**config.mk**
```make
export PLATFORM = ihp-sg13g2
export DESIGN_NAME = text_console_writer
export DESIGN_NICKNAME = d
export VERILOG_FILES = /design/src/rtl/text_console_writer.sv
export SDC_FILE = /design/constraint.sdc
export NUM_CORES = 1
export LEC_CHECK = 0
export ABC_AREA = 1
export BUFFER_PORTS_ARGS = -buffer_cell sg13g2_buf_4
export CAP_MARGIN = 20
export CORE_UTILIZATION = 31
export DETAILED_ROUTE_END_ITERATION = 7
export PLACE_DENSITY = 0.54
export SLEW_MARGIN = 20
export SYNTH_ARGS = -nofsm -noshare
export SYNTH_HDL_FRONTEND = slang
export SYNTH_SLANG_ARGS = --single-unit
export TNS_END_PERCENT = 30
```
**constraint.sdc**
```tcl
create_clock -name clk -period 3.5 [get_ports clk]
set_input_delay 0 -clock clk [delete_from_list [all_inputs] [get_ports clk]]
set_output_delay 0 -clock clk [all_outputs]
set_load 0.02 [all_outputs]
```
**src/rtl/text_console_writer.sv**
```systemverilog
// Write-side controller for the 80x60 text character RAM: byte stream in, cursor-addressed RAM writes out.
// Optional macro TEXT_CONSOLE_ROW_CLEAR_EN blanks each destination row on every row advance.
module text_console_writer #(
    parameter int         COLS   = 80,
    parameter int         ROWS   = 60,
    parameter int         ADDR_W = 13,
    parameter logic [6:0] BLANK  = 7'd32
) (
    input  logic              clk,
    input  logic              rst,
    input  logic              in_valid,
    input  logic [7:0]        in_data,
    output logic              in_ready,
    output logic [ADDR_W-1:0] ram_addr,
    output logic              ram_wr_en,
    output logic [6:0]        ram_data,
    output logic [6:0]        cursor_col,
    output logic [5:0]        cursor_row,
    output logic              busy
);

    localparam logic [1:0] INIT_CLR = 2'd0;
    localparam logic [1:0] IDLE     = 2'd1;
    localparam logic [1:0] FULL_CLR = 2'd2;
`ifdef TEXT_CONSOLE_ROW_CLEAR_EN
    localparam logic [1:0] ROW_CLR  = 2'd3;
    localparam logic [ADDR_W-1:0] ROW_CLR_LAST = ADDR_W'(COLS - 1);
`endif

    localparam logic [ADDR_W-1:0] CLR_END  = ADDR_W'(COLS * ROWS);
    localparam logic [ADDR_W-1:0] COLS_A   = ADDR_W'(COLS);
    localparam logic [ADDR_W-1:0] ADDR_ONE = {{(ADDR_W-1){1'b0}}, 1'b1};
    localparam logic [6:0]        COL_LAST = 7'(COLS - 1);
    localparam logic [5:0]        ROW_LAST = 6'(ROWS - 1);

    logic [1:0]        state_q,     state_d;
    logic [ADDR_W-1:0] clr_cnt_q,   clr_cnt_d;
    logic [6:0]        col_q,       col_d;
    logic [5:0]        row_q,       row_d;
    logic [ADDR_W-1:0] row_base_q,  row_base_d;
    logic [ADDR_W-1:0] ram_addr_q,  ram_addr_d;
    logic              ram_wr_en_q, ram_wr_en_d;
    logic [6:0]        ram_data_q,  ram_data_d;

    logic              is_print_s;
    logic [ADDR_W-1:0] wr_addr_s;
    logic [5:0]        next_row_s;
    logic [ADDR_W-1:0] next_base_s;

    // row_base tracks row*COLS so the cursor address needs only an adder
    assign is_print_s  = (in_data >= 8'h20) && (in_data <= 8'h7E);
    assign wr_addr_s   = row_base_q + ADDR_W'(col_q);
    assign next_row_s  = (row_q == ROW_LAST) ? 6'd0 : (row_q + 6'd1);
    assign next_base_s = (row_q == ROW_LAST) ? {ADDR_W{1'b0}} : (row_base_q + COLS_A);

    // Next-state, cursor and RAM write-port computation
    always_comb begin
        state_d     = state_q;
        clr_cnt_d   = clr_cnt_q;
        col_d       = col_q;
        row_d       = row_q;
        row_base_d  = row_base_q;
        ram_addr_d  = ram_addr_q;
        ram_wr_en_d = 1'b0;
        ram_data_d  = ram_data_q;
        case (state_q)
            INIT_CLR, FULL_CLR: begin
                // counter reaching the screen size marks the cycle after the last write
                if (clr_cnt_q == CLR_END) begin
                    state_d   = IDLE;
                    clr_cnt_d = {ADDR_W{1'b0}};
                end else begin
                    ram_wr_en_d = 1'b1;
                    ram_addr_d  = clr_cnt_q;
                    ram_data_d  = BLANK;
                    clr_cnt_d   = clr_cnt_q + ADDR_ONE;
                end
            end
            IDLE: begin
                if (in_valid) begin
                    if (is_print_s) begin
                        ram_wr_en_d = 1'b1;
                        ram_addr_d  = wr_addr_s;
                        ram_data_d  = in_data[6:0];
                        if (col_q == COL_LAST) begin
                            col_d      = 7'd0;
                            row_d      = next_row_s;
                            row_base_d = next_base_s;
`ifdef TEXT_CONSOLE_ROW_CLEAR_EN
                            state_d    = ROW_CLR;
                            clr_cnt_d  = {ADDR_W{1'b0}};
`endif
                        end else begin
                            col_d = col_q + 7'd1;
                        end
                    end else begin
                        case (in_data)
                            8'h0D: col_d = 7'd0;
                            8'h0A: begin
                                col_d      = 7'd0;
                                row_d      = next_row_s;
                                row_base_d = next_base_s;
`ifdef TEXT_CONSOLE_ROW_CLEAR_EN
                                state_d    = ROW_CLR;
                                clr_cnt_d  = {ADDR_W{1'b0}};
`endif
                            end
                            8'h08: begin
                                if (col_q != 7'd0) begin
                                    col_d       = col_q - 7'd1;
                                    ram_wr_en_d = 1'b1;
                                    ram_addr_d  = wr_addr_s - ADDR_ONE;
                                    ram_data_d  = BLANK;
                                end else begin
                                    col_d = col_q;
                                end
                            end
                            8'h0C: begin
                                // address 0 goes out with the FF itself so the clear spans exactly COLS*ROWS cycles
                                state_d     = FULL_CLR;
                                col_d       = 7'd0;
                                row_d       = 6'd0;
                                row_base_d  = {ADDR_W{1'b0}};
                                ram_wr_en_d = 1'b1;
                                ram_addr_d  = {ADDR_W{1'b0}};
                                ram_data_d  = BLANK;
                                clr_cnt_d   = ADDR_ONE;
                            end
                            default: col_d = col_q;
                        endcase
                    end
                end else begin
                    col_d = col_q;
                end
            end
`ifdef TEXT_CONSOLE_ROW_CLEAR_EN
            ROW_CLR: begin
                ram_wr_en_d = 1'b1;
                ram_addr_d  = row_base_q + clr_cnt_q;
                ram_data_d  = BLANK;
                if (clr_cnt_q == ROW_CLR_LAST) begin
                    state_d   = IDLE;
                    clr_cnt_d = {ADDR_W{1'b0}};
                end else begin
                    clr_cnt_d = clr_cnt_q + ADDR_ONE;
                end
            end
`endif
            default: begin
                state_d   = INIT_CLR;
                clr_cnt_d = {ADDR_W{1'b0}};
            end
        endcase
    end

    // State and output registers with synchronous reset
    always_ff @(posedge clk) begin
        if (rst) begin
            state_q     <= INIT_CLR;
            clr_cnt_q   <= {ADDR_W{1'b0}};
            col_q       <= 7'd0;
            row_q       <= 6'd0;
            row_base_q  <= {ADDR_W{1'b0}};
            ram_addr_q  <= {ADDR_W{1'b0}};
            ram_wr_en_q <= 1'b0;
            ram_data_q  <= 7'd0;
        end else begin
            state_q     <= state_d;
            clr_cnt_q   <= clr_cnt_d;
            col_q       <= col_d;
            row_q       <= row_d;
            row_base_q  <= row_base_d;
            ram_addr_q  <= ram_addr_d;
            ram_wr_en_q <= ram_wr_en_d;
            ram_data_q  <= ram_data_d;
        end
    end

    assign in_ready   = (state_q == IDLE);
    assign busy       = (state_q != IDLE);
    assign ram_addr   = ram_addr_q;
    assign ram_wr_en  = ram_wr_en_q;
    assign ram_data   = ram_data_q;
    assign cursor_col = col_q;
    assign cursor_row = row_q;

endmodule

```
==> results of run 1 <==
through the flow:
step                      hold slack [ps]  std cells  power [W]  instance area, µm²  utilization (%)
final                                74.3        669    0.00198                8990             40.6
after global placement                186        641    0.00102                8080             36.5
after global routing                 74.0        669    0.00203                8990             40.6
after CTS                            65.7        669    0.00199                8990             40.6
after detailed placement              192        641    0.00102                8080             36.5
after floorplan                       103        597    0.00100                7490                -
logic make-up (layout without fill, tap and decap cells):
kind of cell | after synthesis | count (layout) | share of synthesized area (%)
AND/OR/NAND/NOR | 255 | 255 | 30.8
AO/OA/AOI/OAI | 101 | 101 | 13.5
buffers and inverters | 101 | 173 | 9.14
flip-flops | 62 | 62 | 43.1
XOR/XNOR | 16 | 16 | 3.30
other | 1 | 62 | 0.103
final timing paths:
kind	from	to	slack, ps	cells after the start
min reg2reg	clr_cnt_q[2]$_SDFFE_PP0P_	clr_cnt_q[2]$_SDFFE_PP0P_	290	2
max reg2reg	cursor_col[0]$_SDFFE_PP0P_	ram_data[0]$_SDFFE_PP0P_	1210	17
min	in_valid	clr_cnt_q[1]$_SDFFE_PP0P_	70	4
max	in_data[1]	ram_data[0]$_SDFFE_PP0P_	1020	17
cells in the mapped netlist:
cell,n
and2_1,1
a21o_1,2
nor3_2,1
nand4_1,8
nand2_1,78
a21oi_2,2
nor2b_1,6
buf_4,3
xnor2_1,10
nor4_1,3
o21ai_1,51
buf_2,2
inv_2,3
xor2_1,6
dfrbpq_1,62
buf_8,2
nor4_2,1
nor2_2,9
a22oi_1,8
tiehi,1
a221oi_1,1
and3_1,1
nand2b_1,7
nand2_2,20
nor3_1,29
nand3_1,32
a21oi_1,37
buf_1,10
nor2_1,57
nor2b_2,2
inv_1,81
per-layer routing:
metal	wire, µm	vias to the layer above
Metal1	-	1989
Metal2	7590	1606
Metal3	6530	79
Metal4	286	4
Metal5	18	-
state kept, by name, indices dropped and copies added, names as in the netlist:
| register | flops |
|---|---|
| ram_wr_en | 1 |
| ram_addr | 13 |
| row_base_q | 13 |
| cursor_col | 7 |
| ram_data | 7 |
| clr_cnt_q | 13 |
| cursor_row | 6 |
| state_q | 2 |
area by class of cell:
| type | instances | area, µm² |
|---|---|---|
| sequential | 62 | 3040 |
| clock buffer | 17 | 749 |
| clock inverter | 2 | 10.9 |
| tie | 62 | 450 |
| inverter | 84 | 463 |
| fill | 1430 | 13200 |
| multi-input combinational | 372 | 3360 |
| timing repair buffer | 70 | 924 |
worst max-delay path: stages:
cell           delay, ps
dlygate4sd3_1        350
buf_4                100
inv_1                 50
nor3_1               120
nand4_1              140
nand2_1               60
nor2_1                90
buf_1                190
nor2_2               230
inv_1                170
o21ai_1              180
nand2_1              190
nor2_1               230
buf_1                220
inv_2                 50
buf_1                160
o21ai_1              120
report_power, final:
part           switching, W  total [W]  internal [W]
clock network      0.000267   0.000952      0.000685
registers        0.00000231   0.000967      0.000964
logic             0.0000360  0.0000565     0.0000204
total              0.000305    0.00198       0.00167
==> metrics.txt, run 1 <==
n_diodes 0; # setup viols final 0; outcome finished, violations left; Leakage approximately 870 nW; Max VDD drop 2.84 mV; DR iter-0 viols between 100 and 150; WL final approximately 14 mm; sequential element share of the synthesized area roughly 43%; vias per cell approximately 5.5; largest cells by area after synthesis dfrbpq_1 (43%), nand2_1 (8.0%), o21ai_1 (6.6%); per-cell routed wire length between 20 and 25 µm; Hold Path Class input port to flop; Final Cycle Share between 70% and 80%; crit path DAT about 2600 ps; Final Hold Viols 0; Synth Instances 536; Worst Skew 9.51 ps; Syn Area/Cell approximately 13 µm²; PnR worst setup slack 1020 ps; Worst Path Max Fanout 8; max-fanout violation count 1; Detailed Routing Iterations Pass 1 4; clk root buf buf_8; Initial Util about a third; failing checks fanout limit; Final HPWL DP about 12 mm; grt Metal4 use 0.0521%; H-tree depth 4; kind of critical path input port to flop; Post-CTS Setup Bufs 0; port bufs 46; Clk pin slew, worst setup/hold paths 30 ps; total grt overflow 0; synthesized area around 0.0070 mm²; vias in the first global route 3778; largest net degree at the start of global routing 17; PostCTS Resize Cnt 0; CTS Buf Count 17; Rel. slew slack a little over four fifths; TritonCTS clock tree done; Synthesis Warnings 1; initial antenna violation count 0; die height 186 µm; post-synth cell types 31; Max-cap violations 0; Metal2 Track Usage GR between 10 and 15%; DRC viols 0; commonest non-fill, non-tap cells in the layout inv_1 (83), nand2_1 (78), dfrbpq_1 (62), tiehi (62), nor2_1 (57); CTS Hold Bufs 9; Setup crit end kind flop; Skew-Pair Late Insertion Delay roughly 300 ps; Die ar. approximately 0.035 mm²; Synth top area share 43.1%; area leader, netlist dfrbpq_1; f_max a little over 400 MHz; placement row count 39; WP data required between 3000 and 4000 ps; clk sinks 62; Overall Global Routing Usage 5.95%; global-route wire length before repair approximately 23 mm; startpoint type of the worst setup path input port; Post-DRT Antenna Nets 0; PwrDens about 220 mW/mm²; Metal3 usage about a tenth; Slew @ Worst Pin 408 ps; final max-slew violation count 0; Die X ~190 µm; gr busiest metal Metal2; flops & latches, synth 62; Final min period between 2000 and 2500 ps; core area about 0.022 mm²; clk buf depth 2; Area Growth Syn to Fin 27.6%; DP Worst Slack between 1000 and 1500 ps; # Taps 0; setup TNS 0 ps; RD Place Congestion between 0.4 and 0.5; RSZ-0062 raised after global routing false; Via Count approximately 3700; share of layout cells above drive strength 1 between 15 and 20%; I/O Pins between 40 and 50; Nets slightly below 700; most common cell after layout, fill and taps aside inv_1
No activity file was read; power rests on OpenSTA's default activity.
==> run 2, diff against run 1 <==
ABC_AREA = 0   (was 1)
PLACE_DENSITY = 0.55   (was 0.54)
clock period = 2.05 ns   (was 3.5 ns; I/O delays follow)
==> metrics.txt, run 2 <==
family with the most delay on the worst path simple AND/OR/NAND/NOR gates; area leader, netlist dfrbpq_1; post-synth cell types 36; DR iter-0 viols roughly 220; max-fanout violation count 1; n_diodes 0; hold depth 4; vias in the first global route 4472; share of layout cells above drive strength 1 a little under an eighth; Critical path buffers and inverters 1; total grt overflow 0; Synthesis Warnings 1; Slew @ Worst Pin between 200 and 300 ps; Nets ~760; Max VDD drop between 6 and 7 mV; RSZ-0062 raised after global routing true; # Taps 0; simple-gate area share of the yosys netlist just under 30%; flops & latches, synth 62; post-synthesis mux area share around 2.3%; Synth Instances between 500 and 600; worst reg2reg path endpoint ram_addr[10]$_SDFFE_PP0P_; cell with the most instances after synthesis nor2_1; Final Hold Viols 0; clk root buf buf_8; Metal2 Track Usage GR roughly 15%; synthesized area 0.00819 mm²; Post-DRT Antenna Nets 0; per-cell routed wire length between 20 and 25 µm; failing checks fanout limit; global-route wire length before repair 28.1 mm; Hold Path Class input port to flop; XOR/XNOR share of the synthesized area ~7.6%; WP data required between 2000 and 2500 ps; filler instances 1655; Area Growth Syn to Fin 25.3%; Syn Area/Cell 13.8 µm²; Overall Global Routing Usage 6.21%; kind of critical path flop to flop; Detailed Routing Iterations Pass 1 4; commonest non-fill, non-tap cells in the layout nor2_1 (77), buf_1 (66), tiehi (62); vias per cell a little under 6; die height about 200 µm; RR Startpoint cursor_col[2]$_SDFFE_PP0P_; Rel. slew slack roughly nine tenths; largest net degree at the start of global routing 17; setup TNS 0 ps; sequential element share of the synthesized area around 37%; final max-slew violation count 0; TritonCTS clock tree done; most common cell after layout, fill and taps aside nor2_1; Hold Path End ram_data[2]$_SDFFE_PP0P_; Skew-Pair Late Insertion Delay 300 ps; gr busiest metal Metal2; Final Cycle Share a little over nine tenths; Clk pin slew, worst setup/hold paths around 30 ps; # setup viols final 0; clk sinks 62; Initial Util 31.8%; Final HPWL DP 14.0 mm; f_max 515 MHz; most common flop cell mapped by yosys dfrbpq_1; port bufs between 40 and 50; Die ar. 0.0390 mm²; Worst path depth 11; placement row count 42; H-tree depth 4; PwrDens around 330 mW/mm²; top cells by count, synth nor2_1 (78), dfrbpq_1 (62), nand2_1 (61); RD Place Congestion just under 0.5; critical path's slowest cell dfrbpq_1; Setup crit end kind flop; WL final 17.6 mm; core area between 0.02 and 0.03 mm²; Max-cap violations 0; Reg2Reg Setup Slack approximately 110 ps; Compound-Gate Fraction of Synth Area 15.9%; Final min period roughly 1900 ps; total power between 0.003 and 0.004 W; initial antenna violation count 0; Worst Path Max Fanout 5; Worst R2R Path Depth 11; Via Count 4399; hold_sp in_data[2]; DRC viols 0; Metal3 usage between 10 and 15%; Leakage 1020 nW; crit path DAT roughly 2100 ps; startpoint type of the worst setup path flop; largest cells by area after synthesis dfrbpq_1 (37%), nor2_1 (6.9%), nand2_1 (5.4%); Worst Skew 9.50 ps; clk buf depth 2; grt Metal4 use less than 1%; crit-path cells or2_1, and2_2, a221oi_1, or4_1, a221oi_1, buf_2, nand4_1, a21oi_2, mux2_1, a221oi_1, nor4_2; Synth top area share between 30% and 40%; largest family of logic cells by synthesized area simple AND/OR/NAND/NOR gates; I/O Pins 47; outcome finished, violations left; CP peak stage delay ~220 ps; Critical Path Most Common Cell a221oi_1; Die X a little under 200 µm; CTS Buf Count 17
run 2: cell count changes after synthesis, sizes merged, moves of 6 or more:
cell / previous run / this run
inv: 84 / 24
buf: 17 / 54
nand2: 98 / 63
and2: 1 / 20
xnor2: 10 / 29
a221oi: 1 / 15
nor2: 66 / 79
a22oi: 8 / 17
o21ai: 51 / 42
xor2: 6 / 14
a21oi: 39 / 46
nand2b: 7 / 14
nor3: 30 / 23
mux2: 0 / 6
run 2: repair_timing:
action                                 CTS  global route
gates resized for setup                  0             8
hold buffers                             8             0
setup buffers                            0            12
setup endpoints to repair                0             7
endpoints found under the hold margin   10             0
run 2: cell families (layout without fill, tap and decap cells):
group	after synthesis	after routing
xor+xnor	43	43
other cells	1	62
flops	62	62
compound gates	126	126
simple gates	274	274
mux	8	8
buf+inv	78	173
run 2: worst max-delay path by stage:
stage	slack (ps)	startpoint	end
final	110	cursor_col[2]$_SDFFE_PP0P_	ram_addr[10]$_SDFFE_PP0P_
after global routing	-9	cursor_col[0]$_SDFFE_PP0P_	ram_addr[8]$_SDFFE_PP0P_
after CTS	0.02	cursor_col[0]$_SDFFE_PP0P_	ram_addr[10]$_SDFFE_PP0P_
after detailed placement	20	cursor_col[0]$_SDFFE_PP0P_	ram_addr[10]$_SDFFE_PP0P_
after global placement	90	cursor_col[0]$_SDFFE_PP0P_	ram_addr[10]$_SDFFE_PP0P_
after floorplan	20	cursor_col[2]$_SDFFE_PP0P_	ram_addr[10]$_SDFFE_PP0P_
run 2: area by class of cell:
class | instances | area, µm² | area share [%]
timing repair buffer | 130 | 1380 | 13.5
tie | 62 | 450 | 4.38
clock inverter | 2 | 10.9 | 0.106
inverter | 24 | 131 | 1.27
sequential | 62 | 3040 | 29.7
clock buffer | 17 | 749 | 7.30
multi-input combinational | 451 | 4500 | 43.8
run 2: stage by stage:
stage	util, %	cells	setup WS [ps]	hold WS (ps)	area (µm²)
6_report	39.8	748	109	57.2	10300
3_5_place_dp	36.0	709	22.5	165	9260
4_1_cts	39.4	736	0.0215	32.9	10200
5_1_grt	39.8	748	-9.46	58.9	10300
2_1_floorplan	-	653	21.9	114	8630
3_3_place_gp	36.0	709	92.1	166	9260
run 2: metal layers:
layer,vias up,wire [µm]
Metal4,0,616
Metal3,117,7780
Metal2,1953,9170
Metal1,2329,-
Metal5,-,0
run 2: worst min-delay path, cell delays in order:
cell and delay, ps:
buf_4 60, buf_1 130, nand3_1 60, a21oi_1 60
run 2: power by group:
part,internal (W),switching (W),total [W]
registers,0.00165,0.00000651,0.00166
clock network,0.00117,0.000454,0.00162
logic,0.0000449,0.0000696,0.000115
total,0.00286,0.000530,0.00339
==> run 3, diff against run 2 <==
--- a/config.mk
+++ b/config.mk
@@ -10,2 +10,3 @@
 export CAP_MARGIN = 20
+export CORE_ASPECT_RATIO = 1.5
 export CORE_UTILIZATION = 31
==> constraint.sdc (replaced) <==
create_clock -name clk -period 2.05 [get_ports clk]
set_input_delay 0.41 -clock clk [delete_from_list [all_inputs] [get_ports clk]]
set_output_delay 0.41 -clock clk [all_outputs]
set_load 0.02 [all_outputs]
==> metrics.txt, run 3 (synthesis results as in run 2) <==
PnR worst setup slack 83.8 ps; Reg2Reg Setup Slack ~84 ps; vias in the first global route 4433; Metal4 Routed Length between 1 and 1.5 mm; Metal3 routed WL a little over 7 mm; area of the multi-input gates between 0.004 and 0.005 mm²; family with the most delay on the worst path compound AO/OA/AOI/OAI gates; Max-cap violations 0; clk buf depth 2; Clk pin slew, worst setup/hold paths roughly 30 ps; Final Util around two fifths; initial antenna violation count 0; Hold Path Class input port to flop; n_diodes 0; WP data required approximately 2200 ps; Max VDD drop about 4.7 mV; Critical path buffers and inverters 1; outcome finished, violations left; CTS Buf Count 17; core area 0.0259 mm²; Setup crit end kind flop; largest net degree at the start of global routing 17; Worst Skew 12.4 ps; DR iter-0 viols 292; H-tree depth 4; Top Layer Used Metal4; WL final about 19 mm; per-cell routed wire length about 25 µm; FF/Latch Area 0.00304 mm²; Final Cycle Share between 90% and 100%; Via Count 4543; CP peak stage delay about 230 ps; I/O Pins 47; max-fanout violation count 1; internal power 0.00286 W; Final Hold Viols 0; Post-DRT Antenna Nets 0; Area Growth Syn to Fin 25.4%; placement row count 52; RSZ-0062 raised after global routing true; Rel. slew slack 86.6%; failing checks fanout limit; kind of critical path flop to flop; Die ar. approximately 0.039 mm²; Routed Metal2 length 10.2 mm; # Taps 0; RD Place Congestion 0.512; DRC viols 0; combinational group share of total power 3.3%; Critical Path Most Common Cell a221oi_1; Initial Util about a third; clk sinks 62; placed cell area around 0.0095 mm²; Psw 0.000522 W; Die X approximately 170 µm; Final HPWL DP approximately 15 mm; vias per cell between 6 and 7; die height around 230 µm; crit-path cells a22oi_1, o21ai_1, buf_8, a221oi_1, or4_1, a221oi_1, nand3_1, a21oi_2, mux2_1, a221oi_1, nor4_2; f_max 509 MHz; Final Cell Area approximately 0.010 mm²; commonest non-fill, non-tap cells in the layout buf_1 (78), nor2_1 (77), tiehi (62); filler instances 1691; most common cell after layout, fill and taps aside buf_1; clk root buf buf_8; sw frac 15.4%; crit path DAT roughly 2100 ps; final max-slew violation count 0; Sequential Power Share around half; # setup viols final 0; critical path's slowest cell a221oi_1; Final min period approximately 2000 ps; PwrDens 329 mW/mm²; Skew-Pair Late Insertion Delay around 300 ps; Nets around 770; total grt overflow 0; TritonCTS clock tree done; Detailed Routing Iterations Pass 1 4; Slew @ Worst Pin 335 ps; global-route wire length before repair 29.1 mm; Overall Global Routing Usage around 6.6%; total power approximately 0.0034 W; startpoint type of the worst setup path flop; port bufs 46; Final Non-Filler Cells about 750; DP Worst Slack -114 ps; DP Cell Count between 700 and 800; Clk pwr share between 40% and 50%; Worst Path Max Fanout 6; Leakage a little over 1000 nW; share of layout cells above drive strength 1 12.2%
[run 3: metal layers]
metal	up-vias	global-route usage, %
Metal2	2032	17.9
Metal4	0	0.372
Metal5	-	0
Metal1	2341	-
Metal3	170	9.05
[run 3: layout make-up]
| cell class | count | share of cell area [%] |
|---|---|---|
| Clock inverter | 2 | 0.106 |
| Clock buffer | 17 | 7.30 |
| Sequential cell | 62 | 29.6 |
| Multi-Input combinational cell | 451 | 43.9 |
| Tie cell | 62 | 4.38 |
| Inverter | 24 | 1.27 |
| Timing Repair Buffer | 136 | 13.5 |
[run 3: timing repair]
item / 4_1_cts / 5_1_grt
endpoints found under the setup margin: 0 / 19
setup buffers: 0 / 2
hold buffers: 0 / 0
resized for setup: 0 / 9
[run 3: final timing paths]
check | startpoint | endpoint | cells past startpoint
worst max register to register | row_base_q[1]$_SDFFE_PP0P_ | ram_addr[10]$_SDFFE_PP0P_ | 11
worst min-delay path | rst | ram_addr[7]$_SDFFE_PP0P_ | 2
worst max-delay path | row_base_q[1]$_SDFFE_PP0P_ | ram_addr[10]$_SDFFE_PP0P_ | 11
worst min register to register | ram_data[3]$_SDFFE_PP0P_ | ram_data[3]$_SDFFE_PP0P_ | 2
[run 3: worst register-to-register path, stage delays in order (launching register included)]
cell,delay [ps]
dfrbpq_2,190
a22oi_1,90
o21ai_1,170
buf_8,120
a221oi_1,60
or4_1,220
a221oi_1,230
nand3_1,210
a21oi_2,120
mux2_1,170
a221oi_1,190
nor4_2,60
[run 3: power groups by stage]
stage / combinational (W) / clock [W] / sequential (W)
floorplan: 0.0000669 / 0 / 0.00167
global placement: 0.000109 / 0 / 0.00167
detailed placement: 0.000110 / 0 / 0.00167
CTS: 0.000111 / 0.00165 / 0.00165
global route: 0.000126 / 0.00170 / 0.00166
finish: 0.000113 / 0.00161 / 0.00166
[run 3: stage by stage]
stage / TNS (ps) / hold slack, ps
final: 0 / 291
after global placement: -511 / 289
after global routing: -60.9 / 267
after CTS: 0 / 283
after floorplan: 0 / 282
after detailed placement: -739 / 291
